### src/rtl/chroma_decimator.sv
`default_nettype none
// +----------------------------------------------------------------------------+
// | Module  : chroma_decimator                                                 |
// | Purpose : 7-tap half-band low-pass filter and 2:1 decimation of one 4:4:4  |
// |           chroma line to 4:2:2. Result bytes are packed in pairs into      |
// |           16-bit words: earlier byte in [15:8], later byte in [7:0].       |
// | Option  : define CHROMA_DEC_SAT_CNT_EN to count clipped results in         |
// |           sat_count; otherwise sat_count is tied to zero.                  |
// | Rev     : 1.0  initial release                                             |
// +----------------------------------------------------------------------------+
module chroma_decimator #(
  parameter int C1    = 81,
  parameter int C3    = 17,
  parameter int ACC_W = 18
) (
  input  logic        CLOCK_50_I,
  input  logic        resetn,
  input  logic [7:0]  in_data,
  input  logic        in_valid,
  input  logic        in_first,
  input  logic        in_last,
  output logic        in_ready,
  output logic [15:0] word_out,
  output logic        word_valid,
  input  logic        word_ready,
  output logic        line_done,
  output logic        busy,
  output logic [15:0] sat_count
);

  localparam logic signed [ACC_W-1:0] C_CENTRE = ACC_W'(128);
  localparam logic signed [ACC_W-1:0] C_ROUND  = ACC_W'(128);

  typedef enum logic [3:0] {
    ST_IDLE  = 4'd0,
    ST_FILL  = 4'd1,
    ST_RUN   = 4'd2,
    ST_MAC0  = 4'd3,
    ST_MAC1  = 4'd4,
    ST_MAC2  = 4'd5,
    ST_PUSH  = 4'd6,
    ST_FLUSH = 4'd7,
    ST_DONE  = 4'd8
  } state_t;

  state_t                  r_state;
  logic [7:0]              r_sh [0:6];    // r_sh[0] newest, r_sh[3] centre
  logic [1:0]              r_cnt;         // shifts still needed before next centre
  logic                    r_flushing;    // in_last seen for this line
  logic [1:0]              r_fl_shifts;   // replicated shifts done at right edge
  logic                    r_final;       // current compute is the last of the line
  logic signed [ACC_W-1:0] r_acc;
  logic [7:0]              r_res;
  logic [7:0]              r_hi;
  logic                    r_hi_pend;

  logic                    w_xfer;
  logic [8:0]              w_pair;
  logic signed [ACC_W-1:0] w_coef;
  logic signed [ACC_W-1:0] w_opnd;
  logic signed [ACC_W-1:0] w_prod;
  logic signed [ACC_W-1:0] w_acc_fin;
  logic signed [ACC_W-1:0] w_shr;
  logic                    w_lo_clip;
  logic                    w_hi_clip;
  logic [7:0]              w_clip;
  logic                    w_complete;
  logic                    w_stall;
  logic [15:0]             w_word;

  assign w_xfer = in_valid & in_ready;

  // Shared multiplier operand/coefficient select: centre, +-1 pair, +-3 pair
  always_comb begin
    w_pair = {1'b0, r_sh[3]};
    w_coef = C_CENTRE;
    case (r_state)
      ST_MAC1: begin
        w_pair = {1'b0, r_sh[2]} + {1'b0, r_sh[4]};
        w_coef = ACC_W'(C1);
      end
      ST_MAC2: begin
        w_pair = {1'b0, r_sh[0]} + {1'b0, r_sh[6]};
        w_coef = ACC_W'(-C3);
      end
      default: ;
    endcase
  end

  assign w_opnd    = signed'({{(ACC_W-9){1'b0}}, w_pair});
  assign w_prod    = w_coef * w_opnd;
  assign w_acc_fin = r_acc + w_prod;
  assign w_shr     = w_acc_fin >>> 8;
  assign w_lo_clip = w_shr[ACC_W-1];
  assign w_hi_clip = ~w_shr[ACC_W-1] & (|w_shr[ACC_W-2:8]);

  // Clip the scaled sum to the 8-bit sample range
  always_comb begin
    w_clip = w_shr[7:0];
    if (w_lo_clip)      w_clip = 8'd0;
    else if (w_hi_clip) w_clip = 8'd255;
  end

  // A word completes on the second byte, or on a lone last byte (replicated)
  assign w_complete = r_hi_pend | r_final;
  assign w_word     = r_hi_pend ? {r_hi, r_res} : {r_res, r_res};
  assign w_stall    = w_complete & word_valid & ~word_ready;

  // Line sequencing FSM, shift register, accumulator and output word register
  always_ff @(posedge CLOCK_50_I or negedge resetn) begin
    if (!resetn) begin
      r_state     <= ST_IDLE;
      for (int i = 0; i < 7; i++) r_sh[i] <= 8'd0;
      r_cnt       <= 2'd0;
      r_flushing  <= 1'b0;
      r_fl_shifts <= 2'd0;
      r_final     <= 1'b0;
      r_acc       <= '0;
      r_res       <= 8'd0;
      r_hi        <= 8'd0;
      r_hi_pend   <= 1'b0;
      in_ready    <= 1'b1;
      word_out    <= 16'd0;
      word_valid  <= 1'b0;
      line_done   <= 1'b0;
      busy        <= 1'b0;
    end else begin
      line_done <= 1'b0;
      if (word_valid && word_ready) word_valid <= 1'b0;

      case (r_state)
        ST_IDLE: begin
          if (w_xfer && in_first) begin
            // left-edge replication: x0 fills every tap
            for (int i = 0; i < 7; i++) r_sh[i] <= in_data;
            busy        <= 1'b1;
            r_cnt       <= 2'd3;
            r_flushing  <= 1'b0;
            r_fl_shifts <= 2'd0;
            r_hi_pend   <= 1'b0;
            r_final     <= 1'b0;
            r_state     <= ST_FILL;
          end
        end

        ST_FILL, ST_RUN: begin
          if (w_xfer) begin
            r_sh[0] <= in_data;
            for (int i = 1; i < 7; i++) r_sh[i] <= r_sh[i-1];
            r_cnt <= r_cnt - 2'd1;
            if (in_last) r_flushing <= 1'b1;
            if (r_cnt == 2'd1) begin
              r_final  <= 1'b0;
              in_ready <= 1'b0;
              r_state  <= ST_MAC0;
            end else if (in_last) begin
              in_ready <= 1'b0;
              r_state  <= ST_FLUSH;
            end
          end
        end

        ST_MAC0: begin
          r_acc   <= w_prod + C_ROUND;
          r_cnt   <= 2'd2;
          r_state <= ST_MAC1;
        end

        ST_MAC1: begin
          r_acc   <= w_acc_fin;
          r_state <= ST_MAC2;
        end

        ST_MAC2: begin
          r_res   <= w_clip;
          r_state <= ST_PUSH;
        end

        ST_PUSH: begin
          if (!w_complete) begin
            r_hi      <= r_res;
            r_hi_pend <= 1'b1;
            in_ready  <= ~r_flushing;
            r_state   <= r_flushing ? ST_FLUSH : ST_RUN;
          end else if (!w_stall) begin
            word_out   <= w_word;
            word_valid <= 1'b1;
            r_hi_pend  <= 1'b0;
            if (r_final) begin
              r_state <= ST_DONE;
            end else begin
              in_ready <= ~r_flushing;
              r_state  <= r_flushing ? ST_FLUSH : ST_RUN;
            end
          end
        end

        ST_FLUSH: begin
          // right-edge replication: the newest sample is repeated
          for (int i = 1; i < 7; i++) r_sh[i] <= r_sh[i-1];
          r_cnt       <= r_cnt - 2'd1;
          r_fl_shifts <= r_fl_shifts + 2'd1;
          if (r_cnt == 2'd1) begin
            // the compute after the second replicated shift is the last centre
            r_final <= (r_fl_shifts != 2'd0);
            r_state <= ST_MAC0;
          end
        end

        ST_DONE: begin
          if (word_valid && word_ready) begin
            line_done <= 1'b1;
            busy      <= 1'b0;
            in_ready  <= 1'b1;
            r_state   <= ST_IDLE;
          end
        end

        default: begin
          in_ready <= 1'b1;
          r_state  <= ST_IDLE;
        end
      endcase
    end
  end

`ifdef CHROMA_DEC_SAT_CNT_EN
  logic w_sat;
  assign w_sat = w_lo_clip | w_hi_clip;

  // Saturating count of clipped results, cleared at the start of each line
  always_ff @(posedge CLOCK_50_I or negedge resetn) begin
    if (!resetn) begin
      sat_count <= 16'd0;
    end else if (r_state == ST_IDLE && w_xfer && in_first) begin
      sat_count <= 16'd0;
    end else if (r_state == ST_MAC2 && w_sat && sat_count != 16'hFFFF) begin
      sat_count <= sat_count + 16'd1;
    end
  end
`else
  assign sat_count = 16'd0;
`endif

endmodule
`default_nettype wire
### config.mk
export PLATFORM = asap7
export DESIGN_NAME = chroma_decimator
export DESIGN_NICKNAME = d
export VERILOG_FILES = /design/src/rtl/chroma_decimator.sv
export SDC_FILE = /design/constraint.sdc
export NUM_CORES = 1
export LEC_CHECK = 0
export BUFFER_PORTS_ARGS = -buffer_cell BUFx2_ASAP7_75t_R
export CORE_MARGIN = 1
export CORE_UTILIZATION = 50
export CORNER = WC
export CTS_CLUSTER_SIZE = 30
export DETAILED_ROUTE_END_ITERATION = 12
export GPL_TIMING_DRIVEN = 0
export HOLD_SLACK_MARGIN = 12.0
export PLACE_DENSITY = 0.67
export REMOVE_ABC_BUFFERS = 1
export SLEW_MARGIN = 10
export SYNTH_ARGS = -nofsm -noshare
export SYNTH_HDL_FRONTEND = slang
export SYNTH_SLANG_ARGS = --single-unit
### constraint.sdc
# times in ps, capacitances in fF
create_clock -name CLOCK_50_I -period 3970 [get_ports CLOCK_50_I]
set_input_delay 794 -clock CLOCK_50_I [delete_from_list [all_inputs] [get_ports CLOCK_50_I]]
set_output_delay 794 -clock CLOCK_50_I [all_outputs]
set_load 5 [all_outputs]
==> results of run 1 <==
## metrics by stage
stage | hold WS [ps] | instances | cell area [um2]
floorplan | 79.2 | 1181 | 152
global placement | 81.4 | 1342 | 158
detailed placement | 82.5 | 1363 | 162
CTS | 82.5 | 1394 | 168
global route | 83.9 | 1398 | 168
finish | 82.5 | 1398 | 168
## sequential cells by signal (all words and copies together), names as in the netlist
register,flops
r_acc,18
r_fl_shifts,2
r_state,4
r_cnt,2
line_done,1
busy,1
word_out,16
in_ready,1
word_valid,1
r_res,8
r_sh,56
r_hi_pend,1
r_flushing,1
r_hi,8
r_final,1
## cells in the final DEF (no fill, tap or decap), types with 6 or more instances in the layout
cell,synthesis,final
OR4x1,18,18
NAND3x1,6,6
OR3x1,24,24
AO32x1,7,7
NOR2x1,44,44
MAJx2,27,27
BUFx6f,9,9
AO221x1,13,13
AND2x2,44,44
TIEHIx1,1,121
AND5x1,7,7
OA21x2,50,50
AND4x1,9,9
BUFx10,0,19
NOR3x1,6,6
INVx1,118,118
FAx1,40,40
XOR2x2,32,32
BUFx2,67,35
AO21x1,72,72
NAND2x1,81,81
AOI21x1,68,68
TIELOx1,1,16
XNOR2x2,65,65
AND3x1,21,21
OR2x2,18,18
OA211x2,75,75
OAI21x1,19,19
DFFASRHQNx1,121,121
OA22x2,7,7
## cell families after synthesis
family	count (synthesis)	synth area share
buffers and inverters	205	0.0799
AO/OA/AOI/OAI	347	0.263
other	2	0.000571
AND/OR/NAND/NOR	287	0.176
flip-flops	121	0.300
XOR/XNOR	99	0.104
adder cells (fa/ha/maj)	67	0.0765
## worst min-delay path by stage
stage                to  cells after the start
3_5_place_dp    r_sh[9]                      1
2_1_floorplan  r_sh[10]                      1
4_1_cts         r_sh[9]                      1
6_report       r_sh[41]                      1
3_3_place_gp   r_sh[10]                      1
5_1_grt        r_sh[45]                      1
## final cells by class
class                           instances  area, um2  share of cell area
Tap cell                              128       3.73              0.0222
Tie cell                              137       5.99              0.0357
Sequential cell                       121       45.9               0.273
Timing Repair Buffer                   58       6.49              0.0386
Clock inverter                         11       1.66             0.00989
Multi-Input combinational cell        800       94.9               0.565
Clock buffer                           20       3.92              0.0233
Inverter                              123       5.51              0.0328
## metal layers
layer / global-route usage / wire length, um / vias up
M1: - / - / 3923
M3: 0.194 / 1490 / 447
M5: 0.0197 / 49 / 0
M2: 0.209 / 1070 / 6022
M6: 0 / 0 / 0
M4: 0.0155 / 174 / 47
M7: 0 / 0 / -
## critical path: cells and delay by family, from the launching register on
kind | cells | cell delay (ps)
AOI/OAI and AO/OA | 6 | 325
xor gates and xnor gates | 2 | 136
adders and majority gates | 11 | 818
buffers and inverters | 6 | 293
DFF | 1 | 158
and+or+nand+nor | 2 | 180
==> impl_metrics.csv, run 1 <==
group,metric,value,unit
detailed_routing,vias,10439,
min_path,min_path_type,"register to register",
global_routing,grt_remaining_overflow,0,
status,outcome,"finished, final reports clean",
worst_setup_path,cp.arrival,2042,ps
sta,timing.final.hold_violations,0,
detailed_routing,drcViolationCount,0,
synth,synth-seq-cells,121,
cells_and_area,fin_nets,1312,
worst_setup_path,reg2reg_from,"r_state[2]",
clocking,numCtsBuffers,17,
placement,dp_hpwl,2170,um
placement,preCtsSetupSlack,1974,ps
synth,synth.largest_area_cell,"DFFASRHQNx1",
sta,fin_setup_tns,0,ps
worst_setup_path,r2r_slack,2020,ps
flow_run,maxCapViolCount,0,
floorplan,dieWidth,19.5,um
clocking,clk_latency,125,ps
clocking,cts.reportedPaths.clkPinSlew,24,ps
worst_setup_path,path_max_fanout,15,
sta,setup_ws,2020,ps
clocking,cts-root-buf,"BUFx4",
sta,slew_headroom,0.195,
synth,netlist.area_leader.share,0.300,
clocking,cts_hold_buffers,0,
floorplan,core,301,um2
synth,syn_area_per_cell,0.136,um2
floorplan,start_util,0.508,
sta,fin_crit,1950,ps
detailed_routing,dr.pass1.iters,4,
sta,maxSlewViolCount,0,
sta,rsz0062_at_grt,"false",
cells_and_area,n_fill_cell,1629,
placement,gp_congestion,0.557,
synth,synth_ff_type,"DFFASRHQNx1",
synth,synthCells,1128,
clocking,cts.sinks,121,
global_routing,grt_pass1_vias,9454,
sta,worstMarginPinSlew,257,ps
global_routing,grt_pass1_wl,4570,um
worst_setup_path,cp_slowest_cell,"FAx1",
worst_setup_path,reg2reg_to,"r_res[3]",
min_path,worstHoldStart,"r_sh[41]",
worst_setup_path,reg2reg_depth,27,
synth,synth_commonest_cells,"DFFASRHQNx1, INVx1, NAND2x1",
detailed_routing,wl_per_cell,1.99,um
floorplan,io_pins,50,
cells_and_area,antenna_cells,0,
floorplan,die_area,380,um2
synth,netlist_area,153,um2
clocking,cts_setup_buffers,0,
synth,yosysMostFrequentCell,"DFFASRHQNx1",
synth,synthTopCellsByArea,"DFFASRHQNx1, XNOR2x2, OA211x2, FAx1, AOI21x1",
worst_setup_path,end_kind,"register",
clocking,clk_path_buf_depth,2,
synth,ys_seq_area_frac,0.300,
detailed_routing,post_drt_via_cell_ratio,7.47,
clocking,cts_tree,"built",
global_routing,grt_max_degree,50,
worst_setup_path,max_stage_delay,195,ps
detailed_routing,drt_iter0_drc,325,
worst_setup_path,endpoint,"r_res[3]",
global_routing,grt_util_all_layers,0.0905,
synth,ys_types,50,
floorplan,die_y,19.5,um
sta,fin_crit_sh,0.491,
floorplan,rows,64,
sta,skew,8.59,ps
sta,timing.fmax,0.513,GHz
detailed_routing,ant_nets,0,
detailed_routing,drt_wl_total,2790,um
cells_and_area,drive_above_1_share,0.343,
worst_setup_path,critical_path_class,"register to register",
synth,async_flop_share,1.00,
clocking,cts-resized-gates,0,
cells_and_area,postLayoutCoreUtil,0.558,
placement,io_buffer_count,33,
worst_setup_path,crit_path_start,"r_state[2]",
worst_setup_path,cp-start-kind,"register",
clocking,h-tree-depth,4,
worst_setup_path,critPathRequiredTime,4062,ps
cells_and_area,syn_to_final_growth,9.79,%
synth,ys_warn_count,1,
sta,setup_viol,0,
Power of run 1 is left out: the tool's default activity adds up to more than one toggle a clock period on the data nets, which glitch-free logic cannot reach.
==> run 2: changes to the inputs <==
--- a/config.mk
+++ b/config.mk
@@ -13,7 +13,7 @@
 export DETAILED_ROUTE_END_ITERATION = 12
 export GPL_TIMING_DRIVEN = 0
 export HOLD_SLACK_MARGIN = 12.0
-export PLACE_DENSITY = 0.67
+export PLACE_DENSITY = 0.7
 export REMOVE_ABC_BUFFERS = 1
 export SLEW_MARGIN = 10
 export SYNTH_ARGS = -nofsm -noshare
==> constraint.sdc (replaced) <==
# times in ps, capacitances in fF
create_clock -name CLOCK_50_I -period 1785 [get_ports CLOCK_50_I]
set_input_delay 357 -clock CLOCK_50_I [delete_from_list [all_inputs] [get_ports CLOCK_50_I]]
set_output_delay 357 -clock CLOCK_50_I [all_outputs]
set_load 5 [all_outputs]
==> run 2 against run 1 <==
  * Count of clock-buffer cells in the layout is the same
  * Wire length grew 1.8%
  * Utilization grew 1.1 points
  * Die area is the same
  * Final area grew 2.0%
  * Clock skew shrank 0.083 ps
  * Cell count grew 2.7%
  * Critical path depth grew 5
  * Critical endpoint is now r_res[2]
==> impl_metrics.csv, run 2 (synthesized netlist as in run 1, its figures left out) <==
group,metric,value,unit
status,outcome,"finished, final reports clean",
worst_setup_path,reg2reg_depth,32,
sta,timing.final.hold_violations,0,
clocking,cts_hold_buffers,0,
cells_and_area,final_cell_mix,"DFFASRHQNx1, TIEHIx1, INVx1, NAND2x1, OA211x2",
worst_setup_path,crit_path_start,"r_sh[48]",
clocking,clk_path_buf_depth,2,
clocking,clk_latency,126,ps
detailed_routing,vias,10616,
floorplan,dieWidth,19.5,um
worst_setup_path,r2r_slack,63,ps
worst_setup_path,max_stage_delay,112,ps
global_routing,grt_util_all_layers,0.0925,
sta,fin_crit_sh,0.965,
sta,skew,8.50,ps
worst_setup_path,endpoint,"r_res[2]",
cells_and_area,antenna_cells,0,
worst_setup_path,reg2reg_from,"r_sh[48]",
global_routing,grt_max_degree,51,
detailed_routing,post_drt_via_cell_ratio,7.39,
worst_setup_path,cp_slowest_cell,"DFFASRHQNx1",
clocking,h-tree-depth,4,
floorplan,io_pins,50,
detailed_routing,dr.pass1.iters,4,
sta,rsz0062_at_grt,"false",
global_routing,grt_pass1_wl,4710,um
floorplan,start_util,0.508,
worst_setup_path,cp.arrival,1834,ps
cells_and_area,drive_above_1_share,0.365,
detailed_routing,drt_iter0_drc,321,
cells_and_area,fin_nets,1349,
worst_setup_path,critPathRequiredTime,1898,ps
clocking,numCtsBuffers,17,
flow_run,maxCapViolCount,0,
sta,timing.fmax,0.581,GHz
placement,dp_hpwl,2190,um
floorplan,die_y,19.5,um
global_routing,grt_remaining_overflow,0,
sta,setup_viol,0,
sta,fin_crit,1722,ps
placement,io_buffer_count,33,
worst_setup_path,path_max_fanout,9,
floorplan,die_area,380,um2
cells_and_area,fin_cells,1436,
clocking,cts.reportedPaths.clkPinSlew,23,ps
sta,worstMarginPinSlew,234,ps
placement,gp_congestion,0.558,
detailed_routing,ant_nets,0,
worst_setup_path,end_kind,"register",
worst_setup_path,cp-start-kind,"register",
detailed_routing,drcViolationCount,0,
cells_and_area,syn_to_final_growth,12.0,%
worst_setup_path,critPathMostFrequentCell,"FAx1",
min_path,min_path_type,"register to register",
detailed_routing,wl_per_cell,1.98,um
sta,maxSlewViolCount,0,
sta,slew_headroom,0.268,
clocking,cts.sinks,121,
placement,dp.cells,1363,
detailed_routing,drt_wl_total,2840,um
worst_setup_path,critical_path_class,"register to register",
clocking,cts-root-buf,"BUFx4",
worst_setup_path,reg2reg_to,"r_res[2]",
floorplan,rows,64,
clocking,cts_tree,"built",
floorplan,core,301,um2
cells_and_area,biggestRegsByFlops,"r_sh (56), r_acc (18), word_out (16)",
global_routing,grt_pass1_vias,9688,
cells_and_area,largest_reg_flops,56,
cells_and_area,regMostFlops,"r_sh",
run 2: cell types whose count changed in the layout (fill, tap and decap cells not counted), moves of 2 or more:
cell	change
INVx6	+2
BUFx6f	+2
BUFx2	+30
BUFx3	+5
AND4x2	+2
CKINVDCx6p67	+2
AND4x1	-2
run 2: worst min-delay path by stage:
| stage | from | end | slack, ps | depth (start not counted) |
|---|---|---|---|---|
| 3_5_place_dp | r_sh[12] | r_sh[12] | 83 | 1 |
| 2_1_floorplan | r_sh[10] | r_sh[10] | 79 | 1 |
| 4_1_cts | r_sh[12] | r_sh[12] | 83 | 1 |
| 3_3_place_gp | r_sh[47] | r_sh[47] | 81 | 1 |
| 5_1_grt | r_sh[13] | r_sh[13] | 84 | 1 |
| 6_report | r_sh[41] | r_sh[41] | 82 | 1 |
run 2: through the flow:
| stage | setup TNS, ps | setup slack, ps | hold WS [ps] | utilization | instance area (um2) |
|---|---|---|---|---|---|
| after CTS | 0 | 5.90 | 82.6 | 0.564 | 170 |
| after detailed placement | -2050 | -208 | 82.8 | 0.537 | 162 |
| after global routing | 0 | 0.388 | 84.0 | 0.569 | 171 |
| after global placement | -4283 | -365 | 81.0 | 0.526 | 158 |
| final | 0 | 63.3 | 82.2 | 0.569 | 171 |
| after floorplan | -1244 | -136 | 79.2 | - | 152 |
run 2: routing by layer:
layer	track usage	routed length, um	vias up
M7	0	0	-
M6	0	0	0
M5	0.0186	50	0
M4	0.0179	187	53
M3	0.202	1540	487
M2	0.208	1060	6078
M1	-	-	3998
run 2: area by class of cell:
| type | instances | area (um2) |
|---|---|---|
| Multi-Input combinational cell | 800 | 94.9 |
| Fill cell | 1538 | 130 |
| Tie cell | 137 | 5.99 |
| Tap cell | 128 | 3.73 |
| Timing Repair Buffer | 95 | 9.29 |
| Inverter | 123 | 5.53 |
| Clock inverter | 12 | 2.11 |
| Clock buffer | 20 | 3.95 |
| Sequential cell | 121 | 45.9 |
run 2: timing repair:
action / in CTS / in global routing
setup buffers: 25 / 14
resized for setup: 2 / 1
endpoints found under the setup margin: 13 / 10
pin swaps: 7 / 4
run 2: critical path: cells and delay by family, from the launching register on:
family / cells / cell delay, ps
flip-flops: 1 / 112
AO/OA/AOI/OAI: 3 / 165
buffers and inverters: 6 / 220
adder cells (fa/ha/maj): 12 / 662
XOR/XNOR: 4 / 210
AND/OR/NAND/NOR: 7 / 332
Power of run 2 is left out for the same reason.
